<file path="src/rtl/seven_segment_scanner.sv">
// Time-multiplexed hex display scanner: one shared 7-segment decoder driven across NUM_DIGITS
// common-anode digits, with frame-aligned value updates through a load/ack handshake.
module seven_segment_scanner #(
   parameter int unsigned NUM_DIGITS  = 4,
   parameter int unsigned REFRESH_DIV = 50000,
   parameter int unsigned GUARD       = 2
) (
   input  logic                    clk,
   input  logic                    rst,
   input  logic                    load,
   input  logic [4*NUM_DIGITS-1:0] value,
   input  logic [NUM_DIGITS-1:0]   blank_mask,
   input  logic                    lz_blank,
   output logic [3:0]              digit_code,
   output logic [NUM_DIGITS-1:0]   digit_en,
   output logic                    ack,
   output logic                    frame_done
);

   localparam int unsigned DIV_W = $clog2(REFRESH_DIV);
   localparam int unsigned IDX_W = (NUM_DIGITS > 1) ? $clog2(NUM_DIGITS) : 1;

   localparam logic [DIV_W-1:0] DIV_LAST  = DIV_W'(REFRESH_DIV - 1);
   localparam logic [IDX_W-1:0] IDX_LAST  = IDX_W'(NUM_DIGITS - 1);
   localparam logic [DIV_W-1:0] GUARD_CNT = DIV_W'(GUARD);

   logic [DIV_W-1:0]        div_q, div_d;
   logic [IDX_W-1:0]        idx_q, idx_d;
   logic [4*NUM_DIGITS-1:0] shown_q, shown_d;
   logic [4*NUM_DIGITS-1:0] pending_q, pending_d;
   logic                    pend_valid_q, pend_valid_d;

   logic [3:0]              code_d;
   logic [NUM_DIGITS-1:0]   en_d;
   logic                    ack_d;
   logic                    frame_done_d;

   logic                    tc;
   logic                    frame_end;

   assign tc        = (div_q == DIV_LAST);
   assign frame_end = tc && (idx_q == IDX_LAST);

   // Slot timing and the load/commit handshake; a load in the commit cycle stays pending.
   always_comb begin
      div_d        = div_q + 1'b1;
      idx_d        = idx_q;
      shown_d      = shown_q;
      pending_d    = pending_q;
      pend_valid_d = pend_valid_q;
      if (tc) begin
         div_d = '0;
         idx_d = (idx_q == IDX_LAST) ? '0 : idx_q + 1'b1;
      end
      if (frame_end && pend_valid_q) begin
         shown_d      = pending_q;
         pend_valid_d = 1'b0;
      end
      if (load) begin
         pending_d    = value;
         pend_valid_d = 1'b1;
      end
   end

   // Per-slot digit selection and darkening (mask, leading-zero run, guard band).
   always_comb begin
      logic zero_run;
      logic dark;
      logic [NUM_DIGITS-1:0] en_sel;
      zero_run     = 1'b1;
      dark         = (div_q < GUARD_CNT);
      en_sel       = '1;
      code_d       = 4'h0;
      // Walk from the most significant nibble down so zero_run covers nibbles k..top.
      for (int k = int'(NUM_DIGITS) - 1; k >= 0; k--) begin
         zero_run = zero_run & (shown_q[4*k +: 4] == 4'h0);
         if (idx_q == IDX_W'(k)) begin
            code_d    = shown_q[4*k +: 4];
            en_sel[k] = 1'b0;
            if (blank_mask[k] || (lz_blank && zero_run && (k > 0))) begin
               dark = 1'b1;
            end
         end
      end
      en_d         = dark ? '1 : en_sel;
      ack_d        = frame_end && pend_valid_q;
      frame_done_d = frame_end;
   end

   // State and registered outputs.
   always_ff @(posedge clk or negedge rst) begin
      if (!rst) begin
         div_q        <= '0;
         idx_q        <= '0;
         shown_q      <= '0;
         pending_q    <= '0;
         pend_valid_q <= 1'b0;
         digit_code   <= 4'h0;
         digit_en     <= '1;
         ack          <= 1'b0;
         frame_done   <= 1'b0;
      end else begin
         div_q        <= div_d;
         idx_q        <= idx_d;
         shown_q      <= shown_d;
         pending_q    <= pending_d;
         pend_valid_q <= pend_valid_d;
         digit_code   <= code_d;
         digit_en     <= en_d;
         ack          <= ack_d;
         frame_done   <= frame_done_d;
      end
   end

endmodule

</file>
<file path="config.mk">
export PLATFORM = asap7
export DESIGN_NAME = seven_segment_scanner
export DESIGN_NICKNAME = d
export VERILOG_FILES = /design/src/rtl/seven_segment_scanner.sv
export SDC_FILE = /design/constraint.sdc
export NUM_CORES = 1
export LEC_CHECK = 0
export BUFFER_PORTS_ARGS = -buffer_cell BUFx4_ASAP7_75t_R
export CAP_MARGIN = 20
export CORE_MARGIN = 1
export CORE_UTILIZATION = 40
export CORNER = BC
export CTS_CLUSTER_SIZE = 25
export DETAILED_ROUTE_END_ITERATION = 12
export GPL_ROUTABILITY_DRIVEN = 0
export PLACE_DENSITY = 0.58
export SLEW_MARGIN = 20
export SYNTH_ARGS = -nofsm -noshare
export SYNTH_HDL_FRONTEND = slang
export SYNTH_SLANG_ARGS = --single-unit
</file>
<file path="constraint.sdc">
# times in ps, capacitances in fF
create_clock -name clk -period 210 [get_ports clk]
set_clock_uncertainty 5 [all_clocks]
set_input_delay 63 -clock clk [delete_from_list [all_inputs] [get_ports clk]]
set_output_delay 63 -clock clk [all_outputs]
set_load 3 [all_outputs]
</file>
Yosys cells after proc, flatten, opt, wreduce, memory -nomap -nowiden
Index checks and enable logic that the tools add are counted.
{ "op_classes": {"n_addsub": 2, "n_lt_le_gt_ge": 1, "eq_ne": 4, "mux": 21, "bitwise": 2, "reduce_logical": 13} }
{ "op_table": {"columns": ["op", "n"], "rows": [
  ["4-bit two-way mux", 5],
  ["16-bit by 1-bit adder with 16-bit output, second input constant", 1],
  ["16-bit equality test, second input constant", 1],
  ["16-bit by 2-bit less-than comparator with 1-bit output, second input constant", 1],
  ["16-bit two-way mux", 1],
  ["1-bit two-way mux", 14],
  ["4-bit zero test", 3],
  ["1-bit logical AND", 5],
  ["2-bit equality test, second input constant", 2],
  ["1-bit logical OR", 3],
  ["2-bit by 1-bit adder with 2-bit output, second input constant", 1],
  ["1-bit bitwise AND", 2],
  ["2-bit by 1-bit equality test with 1-bit output, second input constant", 1],
  ["2-bit zero test", 1],
  ["2-bit two-way mux", 1],
  ["2-bit nonzero test", 1]
]} }
{ "totals": {"register_bits": 61, "input_bits": 24, "out_inout_bits": 10, "word_cells": 52} }

Depth between registers and ports, before layout
Gate-level depths: netlist of run 1.
{ "depth": {"depth_word": 12, "ltp_mapped": 6, "ltp_nobuf": 4} }

Worst setup path before layout of run 1
No wires, ideal clock.
{ "synth_timing": {"kind": "reg-to-reg", "startpoint": "register div_q[1]", "endpoint": "register shown_q[10]", "setup_time_ps": 15.1, "arrival_ps": 175.6, "required_ps": 189.9, "path_slack_ps": 14.3, "stages_incl_launch_ff": 6, "n_path_buf": 1, "synth_period_minus_slack_ps": 195.7, "path_cell_list": "DFFASRHQNx1 -> OR4x2 -> OR3x2 -> BUFx6f -> OA21x2 -> AOI21x1"} }
{ "synth_between": {"elab_chain_cells": 3} }
{ "synth_lines": {"columns": ["element", "line_no", "text"], "rows": [
  ["start, declared", "27", "logic [DIV_W-1:0] div_q, div_d;"],
  ["start signal, assigned", "103", "div_q <= div_d;"],
  ["16-bit equality test", "41", "assign tc = (div_q == DIV_LAST);"],
  ["1-bit logical AND", "42", "assign frame_end = tc && (idx_q == IDX_LAST);"],
  ["1-bit logical AND", "55", "if (frame_end && pend_valid_q) begin"],
  ["end signal, assigned", "105", "shown_q <= shown_d;"],
  ["end, declared", "29", "logic [4*NUM_DIGITS-1:0] shown_q, shown_d;"]
]} }
Every way passes these cells.
A chain may end at the register's enable or synchronous reset.

Worst setup path in the final report of run 1
{ "layout_timing": {"startpoint": "register div_q[6]", "endpoint": "register shown_q[12]"} }
Same word-level chain as after synthesis.

==> run_results.csv, run 1 <==
group,metric,value,unit
timing,fin_ws,7.15,ps
floorplanning,dieHeight,12.1,um
clocking,htreeDepth,3,
critical_path,cp_slowest_stage_delay,61,ps
global_route,grt_pass1_vias,2454,
critical_path,endpoint_kind,"flip-flop",
global_route,gr-total-overflow,0,
timing,fmax,4930,MHz
critical_path,r2r_setup_slack,7,ps
drt,drt-vias-per-instance,5.97,
finish,drive_above_1_share,0.304,
critical_path,worst-setup-path-type,"reg2reg",
drt,drt_iter0_drc,69,
clocking,cts_root_buffer,"BUFx2",
timing,worst_pin_slew,99.2,ps
drt,drc_errors,0,
critical_path,critical_path_arrival,228,ps
drt,wl_m4,50,um
critical_path,path_cells,"OR4x1 -> OR3x2 -> OA21x2 -> AOI21x1",
drt,wl_m3,320,um
timing,final.period_utilization,0.966,
global_route,grtUsageTotal,0.0622,
yosys,synth_cell_type_count,30,
timing,final-hold-violation-count,0,
yosys,ys.warnings.count,1,
clocking,tritoncts,"built",
clocking,cts_sinks,61,
global_route,grt_max_degree,37,
floorplanning,num_rows,37,
yosys,ys_ff_latch,61,
power_and_ir_drop,vdd_drop_max,3.87,mV
finish,fill_cells,521,
place,hpwl,501,um
finish,nNetsFinal,371,
finish,n_antenna_cell,0,
run,maxCapViolations,0,
drt,wire_per_inst,1.60,um
drt,wl_m2,285,um
yosys,yosysSeqAreaShare,0.562,
timing,timing.hold.ws,22.6,ps
place,portBuffers,33,
drt,drt_first_pass_iters,3,
timing,slew_violations,0,
timing,timing.slew.headroom,0.690,
run_status,outcome,"finished clean",
timing,rsz0062_at_grt,"false",
clocking,cts_hold_buf,0,
power_and_ir_drop,power.total,0.700,mW
floorplanning,die_w,12.1,um
place,dp_slack,11.6,ps
critical_path,cp-start-kind,"flip-flop",
yosys,synthCells,242,
floorplanning,initial_utilization,0.408,
critical_path,cp_slowest_cell,"DFFASRHQNx1",
timing,min_period,203,ps
drt,postRouteAntennaNets,0,
clocking,cts_buffers,9,
yosys,syn_avg_cell_area,0.170,sq um
drt,routed-via-count,2545,
global_route,grt_first_pass_wirelength,1190,um
min_path,hold_path_class,"in2async",
critical_path,cp.required,236,ps
power_and_ir_drop,power.leakage,24.5,nW
power_and_ir_drop,p_per_area,13700,mW/mm^2
floorplanning,core-area,101,sq um
timing,setup_violations,0,
clocking,clk_pin_slew_worst_paths,24,ps
floorplanning,pin_count,34,
finish,syn2layout_area_growth,24.0,%
critical_path,r2r_cells,4,
critical_path,crit_fanout,17,
drt,wl,682,um
clocking,worstSkewPairLatency,45,ps
yosys,syn_area,41.1,sq um
clocking,clk_path_buf_depth,2,
floorplanning,die_area,147,sq um
timing,tns,0,ps
-- placed cells by master (no fill, tap or decap), types with 10 or more instances in the layout --
master	n
DFFASRHQNx1	61
TIEHIx1	61
BUFx4	33
AO21x1	19
OA21x2	19
INVx1	18
AOI21x1	16
NOR2x1	15
BUFx3	11
OAI21x1	10
-- registers in the layout (all words and copies together), names as in the netlist --
| register | count |
|---|---|
| div_q | 16 |
| pending_q | 16 |
| shown_q | 16 |
| digit_code | 4 |
| digit_en | 4 |
| idx_q | 2 |
| ack | 1 |
| frame_done | 1 |
| pend_valid_q | 1 |
-- through the flow --
| stage | utilization | instances | area, sq um |
|---|---|---|---|
| 6_report | 0.505 | 426 | 51.0 |
| 5_1_grt | 0.505 | 426 | 51.0 |
| 4_1_cts | 0.504 | 425 | 50.9 |
| 3_5_place_dp | 0.487 | 409 | 49.1 |
| 3_3_place_gp | 0.487 | 409 | 49.1 |
| 2_1_floorplan | - | 302 | 43.7 |
-- worst max-delay path, delay by kind of cell, from the launching register on --
| family | cells | cell delay, ps |
|---|---|---|
| AND/OR/NAND/NOR | 2 | 85 |
| flip-flops | 1 | 61 |
| AO/OA/AOI/OAI | 2 | 33 |
-- metal layers --
metal / track usage / part of all wire
M2: 0.146 / 0.42
M4: 0.0226 / 0.073
M5: 0.0270 / 0.037
M7: 0 / 0
M6: 0 / 0
M3: 0.113 / 0.47
-- cell type report --
class                   instances  area (sq um)  area share
clock inverters                 2         0.146     0.00286
tie cells                      61          2.67      0.0523
flip-flops and latches         61          23.1       0.454
clock buffers                  14          1.59      0.0312
well taps                      74          2.16      0.0423
inverters                      18         0.787      0.0154
repair buffers                 46          4.62      0.0907
multi-input cells             150          15.9       0.311
-- what timing repair did --
action,4_1_cts,5_1_grt
endpoints found under the hold margin,0,0
setup buffers,0,1
setup endpoints to repair,0,12
resized for setup,0,0
-- report_power, final --
part	switching [mW]	total [mW]	internal [mW]	leakage, nW
sequential	0.0107	0.304	0.293	6.59
clock	0.159	0.337	0.179	1.33
combinational	0.0321	0.0589	0.0267	16.6
total	0.201	0.700	0.498	24.5
-- cell usage after synthesis --
master / instances / area share
OR5x1: 4 / 0.011
AOI21x1: 16 / 0.045
BUFx6f: 3 / 0.011
AND2x2: 4 / 0.0085
OAI21x1: 10 / 0.028
OA211x2: 4 / 0.011
OR3x2: 1 / 0.0025
OA21x2: 19 / 0.047
NOR3x2: 1 / 0.0071
AND3x1: 8 / 0.017
DFFASRHQNx1: 61 / 0.56
AND5x1: 2 / 0.0057
XOR2x2: 7 / 0.027
NAND2x1: 9 / 0.019
AOI211x1: 1 / 0.0043
XNOR2x2: 2 / 0.0078
AO21x1: 19 / 0.040
INVx1: 18 / 0.019
OR4x1: 8 / 0.020
NOR3x1: 2 / 0.0078
AND4x1: 6 / 0.015
BUFx2: 8 / 0.014
BUFx12f: 1 / 0.0064
TIEHIx1: 1 / 0.0011
OR3x1: 4 / 0.0085
OR4x2: 1 / 0.0028
AND3x2: 1 / 0.0025
OR2x2: 5 / 0.011
NOR2x1: 15 / 0.032
NAND3x1: 1 / 0.0039
-- final timing paths --
kind                                             to                     start
min in group clk           pending_q[8]$_DFFE_PN0P_                  value[8]
max reg2reg                 shown_q[12]$_DFFE_PN0P_        div_q[6]$_DFF_PN0_
max                         shown_q[12]$_DFFE_PN0P_        div_q[6]$_DFF_PN0_
max in group asynchronous    shown_q[1]$_DFFE_PN0P_                       rst
min reg2reg                pend_valid_q$_DFFE_PN0P_  pend_valid_q$_DFFE_PN0P_
min                         digit_code[2]$_DFF_PN0_                       rst
-- kinds of logic after synthesis --
kind of cell / after synthesis / share of synthesized area
compound gates: 69 / 0.177
flops: 61 / 0.562
simple gates: 72 / 0.174
xor+xnor: 9 / 0.0351
buf+inv: 30 / 0.0504
other cells: 1 / 0.00106
(Power assumes the default switching activity.)
==> run 2: changes to the inputs <==
Settings changed: CORE_UTILIZATION 40 to 59, PLACE_DENSITY 0.58 to 0.8.
==> run_results.csv, run 2 (synthesis results as in run 1) <==
group,metric,value,unit
drt,postRouteAntennaNets,0,
clocking,clk_path_buf_depth,2,
timing,setup_violations,0,
clocking,htreeDepth,3,
drt,drt-vias-per-instance,6.38,
timing,slew_violations,0,
power_and_ir_drop,power.leakage,24.1,nW
timing,rsz0062_at_grt,"false",
drt,wire_per_inst,1.65,um
clocking,cts_buffers,9,
critical_path,r2r_setup_slack,7,ps
critical_path,timing.rr.start,"div_q[2]$_DFF_PN0_",
critical_path,reg2reg_to,"shown_q[7]$_DFFE_PN0P_",
timing,min_period,203,ps
drt,drt_iter0_drc,40,
timing,timing.slew.headroom,0.682,
critical_path,worst-setup-path-type,"reg2reg",
finish,drive_above_1_share,0.300,
global_route,grt_max_degree,44,
place,portBuffers,33,
timing,tns,0,ps
clocking,cts_sinks,61,
critical_path,cp-start-kind,"flip-flop",
place,hpwl,499,um
global_route,gr-total-overflow,0,
run_status,outcome,"finished clean",
floorplanning,num_rows,30,
power_and_ir_drop,p_per_area,13500,mW/mm^2
floorplanning,die_area,107,sq um
drt,drc_errors,0,
critical_path,critical_path_arrival,230,ps
power_and_ir_drop,vdd_drop_max,2.75,mV
floorplanning,initial_utilization,0.610,
run,maxCapViolations,0,
clocking,tritoncts,"built",
critical_path,r2r_cells,4,
global_route,grtUsageTotal,0.0832,
critical_path,crit_fanout,17,
finish,regArea,23.1,sq um
clocking,cts_resized,0,
drt,wl_m4,78,um
drt,wl,677,um
clocking,cts_root_buffer,"BUFx2",
floorplanning,dieHeight,10.3,um
critical_path,endpoint_kind,"flip-flop",
finish,syn2layout_area_growth,22.2,%
floorplanning,pin_count,34,
global_route,grt_pass1_vias,2449,
clocking,clk_pin_slew_worst_paths,23,ps
clocking,cts_setup_buffers,0,
finish,top_regs,"div_q: 16 flops, pending_q: 16 flops, shown_q: 16 flops",
min_path,hold_path_class,"in2async",
critical_path,cp.required,237,ps
finish,n_antenna_cell,0,
drt,wl_m2,264,um
finish,multi_input_area,15.9,sq um
critical_path,crit_end,"shown_q[7]$_DFFE_PN0P_",
timing,worst_pin_slew,102,ps
floorplanning,core-area,67.4,sq um
clocking,worstSkewPairLatency,47,ps
critical_path,startpoint,"div_q[2]$_DFF_PN0_",
timing,final.period_utilization,0.966,
clocking,cts_hold_buf,0,
drt,wl_m3,316,um
finish,fill_cells,344,
timing,final-hold-violation-count,0,
drt,drt_first_pass_iters,2,
global_route,grt_first_pass_wirelength,1140,um
floorplanning,die_w,10.3,um
finish,final_cell_mix,"DFFASRHQNx1, TIEHIx1, BUFx4, AO21x1, OA21x2",
drt,routed-via-count,2614,
finish,nNetsFinal,369,
timing,fmax,4930,MHz
timing,timing.hold.ws,19.9,ps
## run 2: changes by cell type in the layout (fill, tap and decap cells not counted)
cell	previous run	this run
BUFx8	4	2
BUFx3	11	9
INVx4	0	4
INVx3	2	0
## run 2: worst max-delay path, cell delays in order (launching register included)
cell and delay [ps]:
DFFASRHQNx1 56, OR4x2 45, OR3x2 44, OA21x2 25
AOI21x1 9
## run 2: how the worst min path moves through the flow
stage                                         from                  endpoint  slack (ps)  cells past startpoint
after floorplan                                rst     digit_en[0]$_DFF_PN1_          32                      0
after global routing                           rst  pending_q[5]$_DFFE_PN0P_          19                      1
after global placement    pend_valid_q$_DFFE_PN0P_  pend_valid_q$_DFFE_PN0P_          35                      1
after CTS                                      rst  pending_q[5]$_DFFE_PN0P_          23                      1
final                                          rst  pending_q[5]$_DFFE_PN0P_          20                      1
after detailed placement  pend_valid_q$_DFFE_PN0P_  pend_valid_q$_DFFE_PN0P_          35                      1
## run 2: final cells by class
class	count	share of cell area
Inverter	18	0.0157
Timing Repair Buffer	44	0.0885
Sequential cell	61	0.460
Multi-Input combinational cell	150	0.316
Clock buffer	12	0.0247
Clock inverter	4	0.00696
Tie cell	61	0.0531
Tap cell	60	0.0348
## run 2: power by group
part | internal, mW | switching (mW)
combinational | 0.0267 | 0.0328
sequential | 0.293 | 0.0107
clock | 0.143 | 0.170
total | 0.463 | 0.214
## run 2: through the flow
| step | std cells | util | area, sq um | power [mW] | worst slack (ps) |
|---|---|---|---|---|---|
| finish | 410 | 0.746 | 50.2 | 0.677 | 7.05 |
| detailed placement | 394 | 0.722 | 48.7 | 0.372 | 13.1 |
| global route | 410 | 0.746 | 50.2 | 0.691 | 2.70 |
| floorplan | 302 | - | 43.7 | 0.344 | 14.3 |
| global placement | 394 | 0.722 | 48.7 | 0.371 | 15.6 |
| CTS | 410 | 0.746 | 50.2 | 0.677 | 9.58 |
## run 2: per-layer routing
metal,vias to the layer above,global-route usage,part of all wire
M1,982,-,-
M6,0,0,0
M7,-,0,0
M4,23,0.0260,0.12
M2,1448,0.199,0.39
M3,161,0.155,0.47
M5,0,0.0333,0.027
==> run 3: changes to the inputs <==
Settings changed: CORE_MARGIN 1 to 1.5.
==> run_results.csv, run 3 (synthesis results as in run 1) <==
group,metric,value,unit
finish,n_antenna_cell,0,
finish,top_regs,"div_q: 16 flops, pending_q: 16 flops, shown_q: 16 flops",
drt,wire_per_inst,1.60,um
critical_path,crit_end,"shown_q[6]$_DFFE_PN0P_",
timing,timing.hold.ws,25.5,ps
power_and_ir_drop,p_sw,0.195,mW
finish,fill_cells,352,
critical_path,timing.rr.start,"div_q[6]$_DFF_PN0_",
critical_path,critical_path_arrival,228,ps
finish,final_cell_mix,"DFFASRHQNx1, TIEHIx1, BUFx4, AO21x1, OA21x2",
floorplanning,initial_utilization,0.610,
power_and_ir_drop,p_seq_frac,0.438,
finish,nNetsFinal,370,
global_route,grtUsageTotal,0.0684,
timing,setup_violations,0,
clocking,cts_buffers,9,
power_and_ir_drop,power_frac_clock,0.477,
floorplanning,core-area,67.4,sq um
timing,fmax,4940,MHz
global_route,gr-total-overflow,0,
timing,rsz0062_at_grt,"false",
timing,final-hold-violation-count,0,
global_route,grt_max_degree,42,
timing,min_period,203,ps
run,maxCapViolations,0,
critical_path,crit_fanout,17,
clocking,cts_sinks,61,
critical_path,endpoint_kind,"flip-flop",
power_and_ir_drop,p_per_area,13800,mW/mm^2
place,hpwl,488,um
drt,drt-vias-per-instance,6.25,
finish,regArea,23.1,sq um
critical_path,reg2reg_to,"shown_q[6]$_DFFE_PN0P_",
global_route,grt_first_pass_wirelength,1100,um
clocking,cts_root_buffer,"BUFx2",
floorplanning,pin_count,34,
finish,syn2layout_area_growth,22.6,%
clocking,cts_hold_buf,0,
timing,worst_pin_slew,107,ps
run_status,outcome,"finished clean",
critical_path,startpoint,"div_q[6]$_DFF_PN0_",
clocking,htreeDepth,3,
critical_path,r2r_cells,4,
drt,routed-via-count,2561,
clocking,worstSkewPairLatency,44,ps
drt,drt_first_pass_iters,4,
power_and_ir_drop,power.leakage,24.4,nW
drt,drt_iter0_drc,54,
finish,drive_above_1_share,0.300,
floorplanning,dieHeight,11.3,um
drt,postRouteAntennaNets,0,
global_route,grt_pass1_vias,2387,
critical_path,cp-start-kind,"flip-flop",
drt,wl,657,um
place,dp_slack,10.5,ps
power_and_ir_drop,vdd_drop_max,4.15,mV
power_and_ir_drop,p_sw_frac,0.281,
power_and_ir_drop,p_int,0.498,mW
clocking,cts_setup_buffers,0,
drt,drc_errors,0,
clocking,cts_resized,0,
critical_path,cp.required,236,ps
clocking,clk_pin_slew_worst_paths,22,ps
floorplanning,num_rows,30,
critical_path,r2r_setup_slack,7,ps
floorplanning,die_area,129,sq um
timing,tns,0,ps
min_path,hold_path_class,"in2async",
clocking,tritoncts,"built",
timing,final.period_utilization,0.965,
clocking,clk_path_buf_depth,2,
timing,fin_ws,7.37,ps
timing,slew_violations,0,
critical_path,worst-setup-path-type,"reg2reg",
timing,timing.slew.headroom,0.665,
power_and_ir_drop,comb_power_share,0.085,
place,portBuffers,33,
finish,multi_input_area,15.9,sq um
floorplanning,die_w,11.3,um
[run 3: worst max-delay path, cell delays in order (launching register included)]
cell	delay (ps)
DFFASRHQNx1	60
OR4x1	40
OR3x2	46
OA21x2	25
AOI21x1	9
[run 3: cell type report]
class	count	area share
clock inverter	2	0.00289
timing repair buffer	45	0.0899
sequential	61	0.459
tie	61	0.0529
inverter	18	0.0156
multi-input combinational	150	0.315
tap	60	0.0347
clock buffer	13	0.0304
[run 3: per-stage QoR]
step / instance area (sq um) / cells / total power, mW / util
after global placement: 48.7 / 394 / 0.371 / 0.722
after detailed placement: 48.7 / 394 / 0.371 / 0.722
after global routing: 50.4 / 410 / 0.712 / 0.748
after CTS: 50.3 / 409 / 0.696 / 0.747
final: 50.4 / 410 / 0.693 / 0.748
after floorplan: 43.7 / 302 / 0.344 / -
[run 3: worst min path at each step]
stage	from	endpoint	slack, ps	depth (start not counted)
after floorplan	rst	digit_en[0]$_DFF_PN1_	32	0
after detailed placement	pend_valid_q$_DFFE_PN0P_	pend_valid_q$_DFFE_PN0P_	35	1
after global routing	rst	div_q[6]$_DFF_PN0_	22	1
after CTS	rst	div_q[5]$_DFF_PN0_	24	1
final	rst	div_q[8]$_DFF_PN0_	25	1
after global placement	pend_valid_q$_DFFE_PN0P_	pend_valid_q$_DFFE_PN0P_	35	1
[run 3: power by group through the flow]
| stage | clock (mW) | sequential [mW] | combinational (mW) |
|---|---|---|---|
| after floorplan | 0 | 0.312 | 0.0319 |
| after global placement | 0 | 0.313 | 0.0578 |
| after detailed placement | 0 | 0.313 | 0.0584 |
| after CTS | 0.334 | 0.304 | 0.0587 |
| after global routing | 0.345 | 0.305 | 0.0626 |
| final | 0.330 | 0.304 | 0.0589 |
[run 3: per-layer routing]
| metal | track usage | wire [um] |
|---|---|---|
| M7 | 0 | 0 |
| M6 | 0 | 0 |
| M5 | 0.0211 | 16 |
| M4 | 0.0335 | 74 |
| M3 | 0.127 | 312 |
| M2 | 0.156 | 253 |
